**src/rtl/ahbl_sst26_xip_rd_if.sv**
```systemverilog
// AHB-Lite bus bundle for the SST26 execute-in-place read slave.
interface ahbl_sst26_xip_rd_if;
  logic        HSEL;
  logic [31:0] HADDR;
  logic [1:0]  HTRANS;
  logic [2:0]  HSIZE;
  logic        HWRITE;
  logic        HREADY;
  logic [31:0] HRDATA;
  logic        HREADYOUT;
  logic        HRESP;

  modport master (
    output HSEL, HADDR, HTRANS, HSIZE, HWRITE, HREADY,
    input  HRDATA, HREADYOUT, HRESP
  );

  modport slave (
    input  HSEL, HADDR, HTRANS, HSIZE, HWRITE, HREADY,
    output HRDATA, HREADYOUT, HRESP
  );
endinterface

```
**src/rtl/ahbl_sst26_xip_rd.sv**
```systemverilog
// AHB-Lite read-only XIP slave: each word miss becomes one SPI READ (0x03) frame to the
// SST26 flash; a one-entry last-word buffer serves repeated fetches with zero wait states.
module ahbl_sst26_xip_rd #(
  parameter int unsigned SCK_DIV     = 1,
  parameter int unsigned CS_HIGH_CYC = 2
) (
  input  logic                   HCLK,
  input  logic                   HRESETn,
  ahbl_sst26_xip_rd_if.slave     bus,
  output logic                   fsclk,
  output logic                   fcen,
  output logic                   fdo,
  input  logic                   fdi
);

  localparam logic [4:0] HalfM1 = 5'(SCK_DIV - 1);
  localparam logic [4:0] FullM1 = 5'(2 * SCK_DIV - 1);
  localparam logic [3:0] GapMin = 4'(CS_HIGH_CYC);

  typedef enum logic [2:0] {StIdle, StGap, StCsLow, StShift, StDone} state_e;

  state_e      state_q;
  logic        fsclk_q, fcen_q, fdo_q, hready_q;
  logic [31:0] hrdata_q;
  logic        buf_valid_q;
  logic [17:0] buf_tag_q;
  logic [31:0] buf_data_q;
  logic [17:0] waddr_q;
  logic [63:0] frame_q;
  logic [31:0] rx_q;
  logic [4:0]  div_q;
  logic [5:0]  bit_q;
  logic [3:0]  gap_q;

  logic [17:0] waddr_in;
  logic        rd_accept, hit, gap_ok, bit_end;
  logic [63:0] frame_in;
  logic [31:0] rx_next, rx_word;
  logic        unused_ok;

  always_comb begin
    waddr_in  = bus.HADDR[19:2];
    rd_accept = bus.HSEL && bus.HREADY && bus.HTRANS[1] && !bus.HWRITE &&
                (state_q == StIdle || state_q == StDone);
    hit       = buf_valid_q && (buf_tag_q == waddr_in);
    gap_ok    = (gap_q >= GapMin);
    frame_in  = {8'h03, 4'h0, waddr_in, 2'b00, 32'h0};
    bit_end   = (div_q == FullM1);
    rx_next   = {rx_q[30:0], fdi};
    // Bytes arrive B0 first; B0 belongs at the lowest address (little-endian word).
    rx_word   = {rx_next[7:0], rx_next[15:8], rx_next[23:16], rx_next[31:24]};
    unused_ok = ^{bus.HSIZE, bus.HADDR[31:20], bus.HADDR[1:0], bus.HTRANS[0]};
  end

  always_ff @(posedge HCLK or negedge HRESETn) begin
    if (!HRESETn) begin
      state_q     <= StIdle;
      fsclk_q     <= 1'b0;
      fcen_q      <= 1'b1;
      fdo_q       <= 1'b0;
      hready_q    <= 1'b1;
      hrdata_q    <= '0;
      buf_valid_q <= 1'b0;
      buf_tag_q   <= '0;
      buf_data_q  <= '0;
      waddr_q     <= '0;
      frame_q     <= '0;
      rx_q        <= '0;
      div_q       <= '0;
      bit_q       <= '0;
      gap_q       <= '0;
    end else begin
      if (fcen_q && gap_q != 4'hf) gap_q <= gap_q + 4'd1;
      unique case (state_q)
        StIdle, StDone: begin
          state_q <= StIdle;
          if (rd_accept) begin
            if (hit) begin
              hrdata_q <= buf_data_q;
            end else begin
              waddr_q  <= waddr_in;
              frame_q  <= frame_in;
              hready_q <= 1'b0;
              if (gap_ok) begin
                state_q <= StCsLow;
                fcen_q  <= 1'b0;
                fdo_q   <= frame_in[63];
              end else begin
                state_q <= StGap;
              end
            end
          end
        end
        StGap: begin
          if (gap_ok) begin
            state_q <= StCsLow;
            fcen_q  <= 1'b0;
            fdo_q   <= frame_q[63];
          end
        end
        StCsLow: begin
          state_q <= StShift;
          div_q   <= '0;
          bit_q   <= '0;
          fsclk_q <= 1'b0;
        end
        StShift: begin
          if (div_q == HalfM1) fsclk_q <= 1'b1;
          if (bit_end) begin
            div_q   <= '0;
            bit_q   <= bit_q + 6'd1;
            fsclk_q <= 1'b0;
            rx_q    <= rx_next;
            frame_q <= {frame_q[62:0], 1'b0};
            fdo_q   <= frame_q[62];
            if (bit_q == 6'd63) begin
              state_q     <= StDone;
              fcen_q      <= 1'b1;
              fdo_q       <= 1'b0;
              hready_q    <= 1'b1;
              hrdata_q    <= rx_word;
              buf_data_q  <= rx_word;
              buf_tag_q   <= waddr_q;
              buf_valid_q <= 1'b1;
              gap_q       <= '0;
            end
          end else begin
            div_q <= div_q + 5'd1;
          end
        end
        default: state_q <= StIdle;
      endcase
    end
  end

  assign bus.HRDATA    = hrdata_q;
  assign bus.HREADYOUT = hready_q;
  assign bus.HRESP     = 1'b0;
  assign fsclk         = fsclk_q;
  assign fcen          = fcen_q;
  assign fdo           = fdo_q;

endmodule

```
**src/flat_wrapper.sv**
```systemverilog
// flat-port wrapper written by rule: the top's interface ports become plain ports
module ahbl_sst26_xip_rd_flat 
#(
  parameter int unsigned SCK_DIV     = 1,
  parameter int unsigned CS_HIGH_CYC = 2
)
  (HCLK, HRESETn, fsclk, fcen, fdo, fdi, bus_HSEL, bus_HADDR, bus_HTRANS, bus_HSIZE, bus_HWRITE, bus_HREADY, bus_HRDATA, bus_HREADYOUT, bus_HRESP);
  ahbl_sst26_xip_rd_if bus_i ();
  input  logic HCLK;
  input  logic HRESETn;
  output logic fsclk;
  output logic fcen;
  output logic fdo;
  input  logic fdi;
  input wire logic [$bits(bus_i.HSEL)-1:0] bus_HSEL;
  input wire logic [$bits(bus_i.HADDR)-1:0] bus_HADDR;
  input wire logic [$bits(bus_i.HTRANS)-1:0] bus_HTRANS;
  input wire logic [$bits(bus_i.HSIZE)-1:0] bus_HSIZE;
  input wire logic [$bits(bus_i.HWRITE)-1:0] bus_HWRITE;
  input wire logic [$bits(bus_i.HREADY)-1:0] bus_HREADY;
  output wire logic [$bits(bus_i.HRDATA)-1:0] bus_HRDATA;
  output wire logic [$bits(bus_i.HREADYOUT)-1:0] bus_HREADYOUT;
  output wire logic [$bits(bus_i.HRESP)-1:0] bus_HRESP;
  assign bus_i.HSEL = bus_HSEL;
  assign bus_i.HADDR = bus_HADDR;
  assign bus_i.HTRANS = bus_HTRANS;
  assign bus_i.HSIZE = bus_HSIZE;
  assign bus_i.HWRITE = bus_HWRITE;
  assign bus_i.HREADY = bus_HREADY;
  assign bus_HRDATA = bus_i.HRDATA;
  assign bus_HREADYOUT = bus_i.HREADYOUT;
  assign bus_HRESP = bus_i.HRESP;
  ahbl_sst26_xip_rd #(.SCK_DIV(SCK_DIV), .CS_HIGH_CYC(CS_HIGH_CYC)) u_core (.HCLK(HCLK), .HRESETn(HRESETn), .bus(bus_i), .fsclk(fsclk), .fcen(fcen), .fdo(fdo), .fdi(fdi));
endmodule
```
**config.mk**
```make
export PLATFORM = ihp-sg13g2
export DESIGN_NAME = ahbl_sst26_xip_rd_flat
export DESIGN_NICKNAME = d
export VERILOG_FILES = /design/src/rtl/ahbl_sst26_xip_rd_if.sv /design/src/rtl/ahbl_sst26_xip_rd.sv /design/src/flat_wrapper.sv
export SDC_FILE = /design/constraint.sdc
export NUM_CORES = 1
export LEC_CHECK = 0
export BUFFER_PORTS_ARGS = -buffer_cell sg13g2_buf_2
export CAP_MARGIN = 20
export CORE_ASPECT_RATIO = 0.7
export CORE_MARGIN = 20
export CORE_UTILIZATION = 50
export CTS_CLUSTER_DIAMETER = 100
export CTS_CLUSTER_SIZE = 4
export DETAILED_ROUTE_END_ITERATION = 12
export PLACE_DENSITY = 0.74
export SYNTH_ARGS = -nofsm -noshare
export SYNTH_HDL_FRONTEND = slang
export SYNTH_SLANG_ARGS = --single-unit
```
**constraint.sdc**
```tcl
create_clock -name HCLK -period 4.04 [get_ports HCLK]
set_clock_uncertainty 0.05 [all_clocks]
set_input_delay 0.202 -clock HCLK [delete_from_list [all_inputs] [get_ports HCLK]]
set_output_delay 0.202 -clock HCLK [all_outputs]
set_load 0.1 [all_outputs]
```
==> qor.yml, run 1 <==
pwr:
  powerDensity_nw_per_um2: 210.7
  leakage_nw: 997.8
  irDropWorstVdd_uv: 3272
floorplan:
  row_count: 40
  die_h_um: 197.6
  core_area_um2: 33970
  io_pins: 80
  die_area_um2: 52390
  taps: 0
  fp.dieW_um: 265.1
  start_util_pct: 52.23
grt:
  track_usage_pct: 8.719
  first_global_vias: 8220
  grt_pass1_wl_um: 54730
  antenna_found_initial: 0
  grt_max_degree: 17
  overflow: 0
synth:
  syn-num-nets: 1045
  avgSynthCellArea_um2: 17.70
  yosys_warnings: 1
  synth_cell_types: 32
  synth-seq-cells: 184
  synth_ff_type: "dfrbpq_1"
  syn_area_um2: 17740
  yosysSeqAreaShare_pct: 50.81
  netlist_instances: 1002
clock_tree:
  cts_tree: "built"
  root_buffer: "buf_8"
  cts_resized: 0
  clk_latency_ps: 380
  clk_path_buf_depth: 3
  cts_buffers: 49
  cts.clk_slew.worst_paths_ps: 30
  htreeDepth: 5
  clock-sinks: 184
layout:
  finish.net_count: 1210
  antenna_cells: 0
  multi_input_area_um2: 7497
  areaGrowthSynthToFinish_pct: 13.94
  seq_area_um2: 9014
  layout_common_cells: "dfrbpq_1 (184), mux2_1 (141), buf_1 (131)"
  nFillCells: 1715
  drive_above_1_share_pct: 9.719
  layout_commonest_cell: "dfrbpq_1"
  final_core_util_pct: 59.51
flow_run:
  maxCapViolations: 0
route:
  postRouteAntennaNets: 0
  wl_um: 34290
  drt-metal2-wl_um: 16600
  drtPass1Iterations: 5
  viasPerCell: 6.683
  wl_metal3_um: 16720
  top_layer_used: "Metal5"
  drc_errors: 0
  vias: 7839
  routedWlPerCell_um: 29.23
  drtIter0Drc: 359
  metal4_length_um: 955
sta:
  hold_viol: 0
  period_minus_slack_ps: 2437
  fmax_mhz: 410.4
  setup_viol: 0
  fin_tns_setup_ps: 0
  slew_headroom_pct: 71.89
  drv_fanout: 1
  worst_pin_slew_ps: 704.7
  fin_crit_sh_pct: 60.32
  rsz0062_at_grt: "false"
  finalMaxSlewViolations: 0
setup_path:
  critPathLaunchType: "flip-flop"
  cp_max_fo: 8
  rr_startpoint: "u_core.state_q[0]$_DFFE_PN0P_"
  cp.arrival_ps: 2620
  crit_path_start: "u_core.state_q[0]$_DFFE_PN0P_"
  cp.required_ps: 4230
  worstSetupPathType: "reg -> reg"
  worstSetupEndpointType: "flip-flop"
placed_design:
  io_buffers: 60
  place_congestion: 0.4807
  dpl.hpwl_um: 24980
hold_path:
  min_path_type: "in -> async"
status:
  violations: "max-fanout violations"
  outcome: "finished, violations left"
final timing paths:
| path | slack [ps] | end | cells after the start |
|---|---|---|---|
| setup / recovery | 1600 | u_core.buf_data_q[30]$_DFFE_PN0P_ | 10 |
| hold / removal | 20 | u_core.rx_q[11]$_DFFE_PN0P_ | 1 |
| setup reg to reg | 1600 | u_core.buf_data_q[30]$_DFFE_PN0P_ | 10 |
| hold reg to reg | 240 | u_core.buf_data_q[8]$_DFFE_PN0P_ | 2 |
| max in group asynchronous | 2690 | u_core.waddr_q[10]$_DFFE_PN0P_ | 6 |
| min in group HCLK | 20 | u_core.waddr_q[6]$_DFFE_PN0P_ | 2 |
worst max-delay path: stages, from the launching register on:
cell      delay [ps]
dfrbpq_1         230
nand3b_1         380
nor3_2           300
nand2_1          200
inv_4             90
buf_1            210
buf_1            230
buf_1            190
buf_1            200
nand2_1          140
o21ai_1           60
cells by family after synthesis:
| kind of cell | share of synthesized area [%] |
|---|---|
| other cells | 0.04091 |
| xor+xnor | 1.473 |
| buf+inv | 6.884 |
| flops | 50.81 |
| compound gates | 6.094 |
| mux | 14.42 |
| simple gates | 20.27 |
cell type report:
type                       count  area share [%]
clock buffer                  49           7.442
clock inverter                 8          0.2154
inverter                      66           1.804
multi-input combinational    656           37.09
sequential                   184           44.60
tie                            1         0.03591
timing repair buffer         209           8.815
through the flow:
step	setup WS [ps]	total power, W	hold slack (ps)	instance area, um2	std cells
after global placement	1640	0.002503	214.6	18390	1099
after global routing	1334	0.004357	4.169	20210	1173
final	1603	0.004259	18.40	20210	1173
after detailed placement	1638	0.002505	228.1	18390	1099
after floorplan	2672	0.002458	211.3	17740	1002
after CTS	1589	0.004267	1.806	20210	1173
where the power goes:
| part | switching [W] | total (W) | internal (W) |
|---|---|---|---|
| clock | 0.000582 | 0.00176 | 0.00118 |
| sequential | 0.00000776 | 0.00242 | 0.00241 |
| combinational | 0.0000448 | 0.0000781 | 0.0000331 |
per-layer routing:
layer / up-vias / GRT usage (%)
Metal1: 4003 / -
Metal2: 3648 / 19.55
Metal3: 184 / 15.58
Metal4: 4 / 0.09080
Metal5: - / 0
cells in the mapped netlist, drive strengths merged (2+ instances only):
| library cell | n | share of area, % |
|---|---|---|
| dfrbpq | 184 | 51 |
| mux2 | 141 | 14 |
| nand4 | 103 | 6.3 |
| nand2 | 99 | 4.1 |
| buf | 95 | 4.8 |
| o21ai | 80 | 4.1 |
| nand3 | 68 | 3.5 |
| inv | 66 | 2.1 |
| nor2 | 29 | 1.2 |
| nor3 | 22 | 1.2 |
| nand2b | 20 | 1.0 |
| or3 | 16 | 1.1 |
| xor2 | 15 | 1.2 |
| a22oi | 10 | 0.61 |
| nor4 | 9 | 0.68 |
| a21o | 8 | 0.57 |
| a21oi | 8 | 0.41 |
| a221oi | 5 | 0.41 |
| and2 | 5 | 0.26 |
| nor2b | 5 | 0.26 |
| nand3b | 3 | 0.21 |
| xnor2 | 3 | 0.25 |
| and4 | 2 | 0.16 |
| or2 | 2 | 0.10 |
| or4 | 2 | 0.16 |
flip-flops by register name, summed over array words and instances (netlist names):
name / count
u_core.buf_data_q: 32
u_core.bus.HRDATA: 32
u_core.rx_q: 31
u_core.frame_q: 30
u_core.buf_tag_q: 18
u_core.waddr_q: 18
u_core.bit_q: 6
u_core.div_q: 5
u_core.gap_q: 4
u_core.state_q: 3
u_core.buf_valid_q: 1
u_core.bus.HREADYOUT: 1
u_core.fcen: 1
u_core.fdo: 1
u_core.fsclk: 1
timing repair:
item                       4_1_cts  5_1_grt
hold endpoints to repair        19        0
setup buffers                    0        0
hold buffers                    17        0
setup endpoints to repair        0        0
Note: power is estimated with default switching activity, not from simulation.
==> inputs of run 2 (changes only) <==
--- a/config.mk
+++ b/config.mk
@@ -5,6 +5,7 @@
 export SDC_FILE = /design/constraint.sdc
 export NUM_CORES = 1
 export LEC_CHECK = 0
+export ABC_AREA = 1
 export BUFFER_PORTS_ARGS = -buffer_cell sg13g2_buf_2
 export CAP_MARGIN = 20
 export CORE_ASPECT_RATIO = 0.7
@@ -13,7 +14,7 @@
 export CTS_CLUSTER_DIAMETER = 100
 export CTS_CLUSTER_SIZE = 4
 export DETAILED_ROUTE_END_ITERATION = 12
-export PLACE_DENSITY = 0.74
+export PLACE_DENSITY = 0.78
 export SYNTH_ARGS = -nofsm -noshare
 export SYNTH_HDL_FRONTEND = slang
 export SYNTH_SLANG_ARGS = --single-unit
==> constraint.sdc (replaced) <==
create_clock -name HCLK -period 2.1 [get_ports HCLK]
set_clock_uncertainty 0.05 [all_clocks]
set_input_delay 0.105 -clock HCLK [delete_from_list [all_inputs] [get_ports HCLK]]
set_output_delay 0.105 -clock HCLK [all_outputs]
set_load 0.1 [all_outputs]
==> run 2 against run 1 <==
Against the previous run: largest cell class unchanged; synthesized cell count is 7.9% lower; critical endpoint is now u_core.bus.HRDATA[23]$_DFFE_PN0P_; the run still ends with max-fanout violations unresolved; setup slack got worse by 1200 ps; sequential power grew 90%.
==> qor.yml, run 2 <==
status:
  outcome: "finished, violations left"
  violations: "max-fanout violations"
clock_tree:
  cts_setup_buffers: 0  # unchanged
  cts_tree: "built"
  clock-sinks: 184  # unchanged
  clk_path_buf_depth: 3  # unchanged
  cts_resized: 0  # unchanged
  root_buffer: "buf_8"
  clk_latency_ps: 370  # about the same
  cts_buffers: 49  # unchanged
  htreeDepth: 5  # unchanged
  cts.clk_slew.worst_paths_ps: 30  # about the same
layout:
  seq_area_um2: 9014  # unchanged
  drive_above_1_share_pct: 11.54  # +1.8 points
  nFillCells: 1466  # -15%
  multi_input_area_um2: 4759  # -37%
  finish.net_count: 1146  # -5.3%
  antenna_cells: 0  # unchanged
  final_core_util_pct: 60.83  # +1.3 points
  areaGrowthSynthToFinish_pct: 17.25
  layout_commonest_cell: "dfrbpq_1"
  layout.cell_area.non_filler_um2: 17600  # -13%
  layout_common_cells: "dfrbpq_1 (184), nand2_1 (162), nor2_1 (128)"
synth:
  synth.area.top_cells: "dfrbpq_1 (60%), nand2_1 (7.8%), o21ai_1 (6.6%)"
  synth_top_area_share_pct: 60.05  # +9.2 points
  synth-xor-area-share_pct: 0.8703  # -0.60 points
  yosysSeqAreaShare_pct: 60.05  # +9.2 points
  synth_simple_gate_area_share_pct: 16.78  # -3.5 points
  synthMostInstantiatedCell: "dfrbpq_1"
  netlist_instances: 923  # -7.9%
  yosys_warnings: 1  # unchanged
  synth-seq-cells: 184  # unchanged
  syn-num-nets: 966  # -7.6%
  synth_compound_area_share_pct: 13.09  # +7.0 points
  synth_ff_type: "dfrbpq_1"
  syn_area_um2: 15010  # -15%
  synth_common_cells: "dfrbpq_1 (184), nand2_1 (162), nor2_1 (128)"
  synth_cell_types: 27  # -16%
  synthMuxAreaShare_pct: 0.9670  # -13 points
  avgSynthCellArea_um2: 16.26  # -8.1%
  synth_top_area_cell: "dfrbpq_1"
  synth_comb_area_leader: "simple AND/OR/NAND/NOR gates"
pwr:
  irDropWorstVdd_uv: 7708  # +140%
  leakage_nw: 827.8  # -17%
  powerDensity_nw_per_um2: 462.0  # +120%
floorplan:
  taps: 0  # unchanged
  row_count: 37  # -7.5%
  die_h_um: 185.0  # -6.4%
  fp.dieW_um: 247.1  # -6.8%
  io_pins: 80  # unchanged
  die_area_um2: 45700  # -13%
  core_area_um2: 28930  # -15%
  start_util_pct: 51.88  # -0.35 points
sta:
  finalMaxSlewViolations: 0  # unchanged
  period_minus_slack_ps: 1726  # -710.8 ps
  hold_viol: 0  # unchanged
  worst_pin_slew_ps: 423.7  # -281.0 ps
  rsz0062_at_grt: "false"
  fmax_mhz: 579.3  # +41%
  fin_crit_sh_pct: 82.20  # +22 points
  slew_headroom_pct: 83.10  # +11 points
  setup_viol: 0  # unchanged
  drv_fanout: 1  # unchanged
  fin_tns_setup_ps: 0  # unchanged
hold_path:
  min_path_type: "in -> reg"
route:
  viasPerCell: 5.674  # -15%
  vias: 6292  # -20%
  routedWlPerCell_um: 22.08  # -24%
  drtIter0Drc: 336  # -6.4%
  wl_um: 24480  # -29%
  drtPass1Iterations: 4  # -1
  drc_errors: 0  # unchanged
  postRouteAntennaNets: 0  # unchanged
setup_path:
  cp.arrival_ps: 1920  # -700 ps
  path_cells: "inv_1, nand2_2, nor2_1, buf_2, buf_1, buf_1, buf_1, nor2_1, a21oi_1, nor2_1, a21oi_1"
  max_stage_delay_ps: 230  # -150 ps
  critPathLaunchType: "flip-flop"
  cp.required_ps: 2300  # -1930 ps
  crit_slowest_cell: "nor2_1"
  cp_max_fo: 8  # unchanged
  path_delay_family: "buffers and inverters"
  critical_path_buf_inv_count: 5  # unchanged
  worstSetupEndpointType: "flip-flop"
  worstSetupPathType: "reg -> reg"
grt:
  overflow: 0  # unchanged
  grt_pass1_wl_um: 39820  # -27%
  antenna_found_initial: 0  # unchanged
  track_usage_pct: 7.306  # -1.4 points
  grt_max_degree: 17  # unchanged
  first_global_vias: 6575  # -20%
placed_design:
  dpl.hpwl_um: 17930  # -28%
  postPlaceCellArea_um2: 15730  # -14%
  io_buffers: 60  # unchanged
  place_congestion: 0.4921  # +2.4%
flow_run:
  maxCapViolations: 0  # unchanged
## run 2: cell types whose count changed in the layout (fill, tap and decap cells not counted), sizes merged, moves of 30 or more
cell   delta
nor2    +100
nand3    -52
o21ai    +30
buf      -35
a21oi    +95
mux2    -133
nand2    +68
inv      +58
nand4   -101
## run 2: routing by layer
| metal | vias up | global-route usage [%] | routed length [um] |
|---|---|---|---|
| Metal1 | 3434 | - | - |
| Metal3 | 83 | 12.23 | 11350 |
| Metal5 | - | 0 | 0 |
| Metal2 | 2775 | 17.55 | 12730 |
| Metal4 | 0 | 0.06819 | 404 |
## run 2: area by class of cell
class	count	area share [%]
clock buffer	49	8.546
multi-input combinational	566	27.04
clock inverter	8	0.2474
tie	1	0.04124
sequential	184	51.22
timing repair buffer	177	9.010
inverter	124	3.897
## run 2: what timing repair did
item                       CTS  global route
hold buffers                20             0
hold endpoints to repair    38             0
setup endpoints to repair    0             0
## run 2: report_power, final
group          internal [W]  switching (W)  total (W)
registers           0.00460     0.00000809    0.00461
clock network       0.00227        0.00109    0.00336
logic             0.0000591      0.0000981   0.000157
## run 2: cells by family (layout without fill, tap and decap cells)
logic type | after synthesis | after routing
flops | 184 | 184
simple gates | 333 | 333
buf+inv | 172 | 358
xor+xnor | 9 | 9
mux | 8 | 8
other cells | 1 | 1
compound gates | 216 | 216
## run 2: final timing paths
kind	start	to	slack (ps)	cells after the start
worst max-delay path	u_core.state_q[2]$_DFFE_PN0P_	u_core.bus.HRDATA[23]$_DFFE_PN0P_	370	11
worst min-delay path	bus_HREADY	u_core.waddr_q[10]$_DFFE_PN0P_	90	5
worst max register to register	u_core.state_q[2]$_DFFE_PN0P_	u_core.bus.HRDATA[23]$_DFFE_PN0P_	370	11
worst min register to register	u_core.bus.HRDATA[25]$_DFFE_PN0P_	u_core.bus.HRDATA[25]$_DFFE_PN0P_	230	2
max in group asynchronous	HRESETn	u_core.frame_q[44]$_DFFE_PN0P_	990	5
min in group asynchronous	HRESETn	u_core.buf_data_q[14]$_DFFE_PN0P_	290	2
## run 2: metrics by stage
| stage | instances | power, W | setup slack, ps | hold WS [ps] |
|---|---|---|---|---|
| 3_5_place_dp | 1032 | 0.004783 | 385.9 | 228.9 |
| 4_1_cts | 1109 | 0.008164 | 380.6 | 85.72 |
| 5_1_grt | 1109 | 0.008339 | 158.3 | 130.4 |
| 2_1_floorplan | 923 | 0.004694 | 960.4 | 152.0 |
| 3_3_place_gp | 1032 | 0.004779 | 420.1 | 223.9 |
| 6_report | 1109 | 0.008132 | 373.9 | 87.95 |
## run 2: worst min-delay path, cell delays in order
cell	delay [ps]
buf_2	60
nand4_1	60
nor2b_1	60
nand2_1	120
o21ai_1	70
==> inputs of run 3 (changes only) <==
==> constraint.sdc (replaced) <==
create_clock -name HCLK -period 1.52 [get_ports HCLK]
set_clock_uncertainty 0.05 [all_clocks]
set_input_delay 0.076 -clock HCLK [delete_from_list [all_inputs] [get_ports HCLK]]
set_output_delay 0.076 -clock HCLK [all_outputs]
set_load 0.1 [all_outputs]
==> run 3 against run 2 <==
Against the previous run: the flow still finishes with violations (max-fanout violations); total power increased by 38%; clock power is 38% higher; critical endpoint is now u_core.buf_data_q[17]$_DFFE_PN0P_; maximum frequency increased by 21%; count of clock-buffer cells in the layout did not move; critical path depth decreased by 2; setup slack got worse by 280 ps; global-route usage is essentially flat; largest power group unchanged; sequential power up 38%; flip-flop and latch count unchanged.
==> qor.yml, run 3 (synthesis results as in run 2) <==
sta:
  slew_headroom_pct: 86.65  # +3.6 points
  fin_tns_setup_ps: 0  # unchanged
  rsz0062_at_grt: "true"
  fmax_mhz: 702.7  # +21%
  fin_crit_sh_pct: 93.62  # +11 points
  drv_fanout: 1  # unchanged
  setup_viol: 0  # unchanged
  worst_pin_slew_ps: 334.6  # -89.12 ps
  period_minus_slack_ps: 1423  # -303.1 ps
  finalMaxSlewViolations: 0  # unchanged
  hold_viol: 0  # unchanged
route:
  metal4_length_um: 388  # -4.0%
  routedWlPerCell_um: 21.77  # -1.4%
  postRouteAntennaNets: 0  # unchanged
  wl_um: 24880  # +1.6%
  drc_errors: 0  # unchanged
  wl_metal3_um: 11310  # -0.34%
  vias: 6424  # +2.1%
  drtIter0Drc: 241  # -28%
  viasPerCell: 5.620  # -0.94%
  drtPass1Iterations: 5  # +1
  drt-metal2-wl_um: 13180  # +3.6%
setup_path:
  cp_max_fo: 8  # unchanged
  critPathLaunchType: "flip-flop"
  critical_path_buf_inv_count: 4  # -1
  path_delay_family: "simple AND/OR/NAND/NOR gates"
  crit_slowest_cell: "dfrbpq_1"
  cp.required_ps: 1700  # -600 ps
  path_cells: "inv_2, nand4_1, nor2_1, nand2_2, nor2_2, inv_2, buf_4, buf_1, o21ai_1"
  worstSetupPathType: "reg -> reg"
  cp.arrival_ps: 1610  # -310 ps
  crit_top_cell: "inv_2"
  worstSetupEndpointType: "flip-flop"
  max_stage_delay_ps: 190  # -40 ps
clock_tree:
  clk_latency_ps: 370  # about the same
  clk_path_buf_depth: 3  # unchanged
  cts_tree: "built"
  root_buffer: "buf_8"
  htreeDepth: 5  # unchanged
  cts.clk_slew.worst_paths_ps: 30  # about the same
  clock-sinks: 184  # unchanged
  cts_buffers: 49  # unchanged
floorplan:
  core_area_um2: 28930  # unchanged
  fp.dieW_um: 247.1  # unchanged
  taps: 0  # unchanged
  die_h_um: 185.0  # unchanged
  io_pins: 80  # unchanged
  die_area_um2: 45700  # unchanged
  row_count: 37  # unchanged
  start_util_pct: 51.88  # unchanged
grt:
  overflow: 0  # unchanged
  grt_max_degree: 17  # unchanged
  track_usage_pct: 7.310  # about the same
  antenna_found_initial: 0  # unchanged
  grt_pass1_wl_um: 40310  # +1.2%
  first_global_vias: 6667  # +1.4%
pwr:
  powerDensity_nw_per_um2: 620.8  # +34%
  leakage_nw: 805.9  # -2.6%
  irDropWorstVdd_uv: 20890  # +170%
  total_power_w: 0.01123  # +38%
layout:
  final_core_util_pct: 62.53  # +1.7 points
  areaGrowthSynthToFinish_pct: 20.52
  layout_common_cells: "dfrbpq_1 (184), nand2_1 (158), inv_1 (126)"
  layout_commonest_cell: "dfrbpq_1"
  drive_above_1_share_pct: 14.87  # +3.3 points
  finish.net_count: 1180  # +3.0%
  nFillCells: 1429  # -2.5%
  antenna_cells: 0  # unchanged
hold_path:
  min_path_type: "in -> reg"
flow_run:
  maxCapViolations: 0  # unchanged
status:
  outcome: "finished, violations left"
  violations: "max-fanout violations"
placed_design:
  io_buffers: 60  # unchanged
  place_congestion: 0.4916  # -0.10%
  dpl.hpwl_um: 18350  # +2.3%
run 3: metrics by stage:
| step | setup slack (ps) | hold WS (ps) | instance area [um2] | cells |
|---|---|---|---|---|
| 2_1_floorplan | 380.4 | 123.0 | 15010 | 923 |
| 3_3_place_gp | 109.4 | 221.4 | 16100 | 1060 |
| 3_5_place_dp | 7.359 | 229.5 | 16110 | 1061 |
| 4_1_cts | 19.86 | 166.6 | 17990 | 1138 |
| 5_1_grt | -58.53 | 122.0 | 18090 | 1143 |
| 6_report | 96.91 | 104.8 | 18090 | 1143 |
run 3: report_power, final:
part	total [W]	internal, W	switching [W]
sequential	0.00637	0.00636	0.0000110
clock	0.00464	0.00314	0.00150
combinational	0.000224	0.0000871	0.000137
run 3: metal layers:
metal   global-route usage (%)  up-vias  part of all wire, %
Metal5                       0        -                    0
Metal4                 0.05845        0                  1.6
Metal3                   11.98       82                   45
Metal2                   17.91     2831                   53
Metal1                       -     3511                    -
run 3: final timing paths:
path / endpoint / slack [ps] / depth (start not counted) / from
min in group asynchronous: u_core.frame_q[53]$_DFFE_PN0P_ / 370 / 3 / HRESETn
max in group asynchronous: u_core.waddr_q[15]$_DFFE_PN0P_ / 610 / 5 / HRESETn
worst min register to register: u_core.frame_q[53]$_DFFE_PN0P_ / 230 / 2 / u_core.frame_q[52]$_DFFE_PN0P_
worst min-delay path: u_core.bus.HREADYOUT$_DFFE_PN1P_ / 100 / 6 / bus_HREADY
worst max-delay path: u_core.buf_data_q[17]$_DFFE_PN0P_ / 100 / 9 / u_core.div_q[1]$_DFFE_PN0P_
worst max register to register: u_core.buf_data_q[17]$_DFFE_PN0P_ / 100 / 9 / u_core.div_q[1]$_DFFE_PN0P_
run 3: repair_timing:
item                                   4_1_cts  5_1_grt
setup endpoints to repair                    4       83
setup buffers                                0        5
endpoints found under the hold margin       41        0
pin swaps                                    0        5
gates resized for setup                      1       17
hold buffers                                20        0
run 3: tightest hold or removal path, delay by kind of cell:
kind | cells | cell delay, ps
buffers and inverters | 2 | 160
AND/OR/NAND/NOR | 4 | 260
run 3: cell type report:
class / count / area, um2 / share of cell area (%)
Inverter: 124 / 685.8 / 3.791
Sequential cell: 184 / 9014 / 49.82
Clock buffer: 49 / 1504 / 8.314
Clock inverter: 8 / 43.55 / 0.2407
Timing Repair Buffer: 211 / 2034 / 11.24
Tie cell: 1 / 7.258 / 0.04012
Multi-Input combinational cell: 566 / 4803 / 26.55
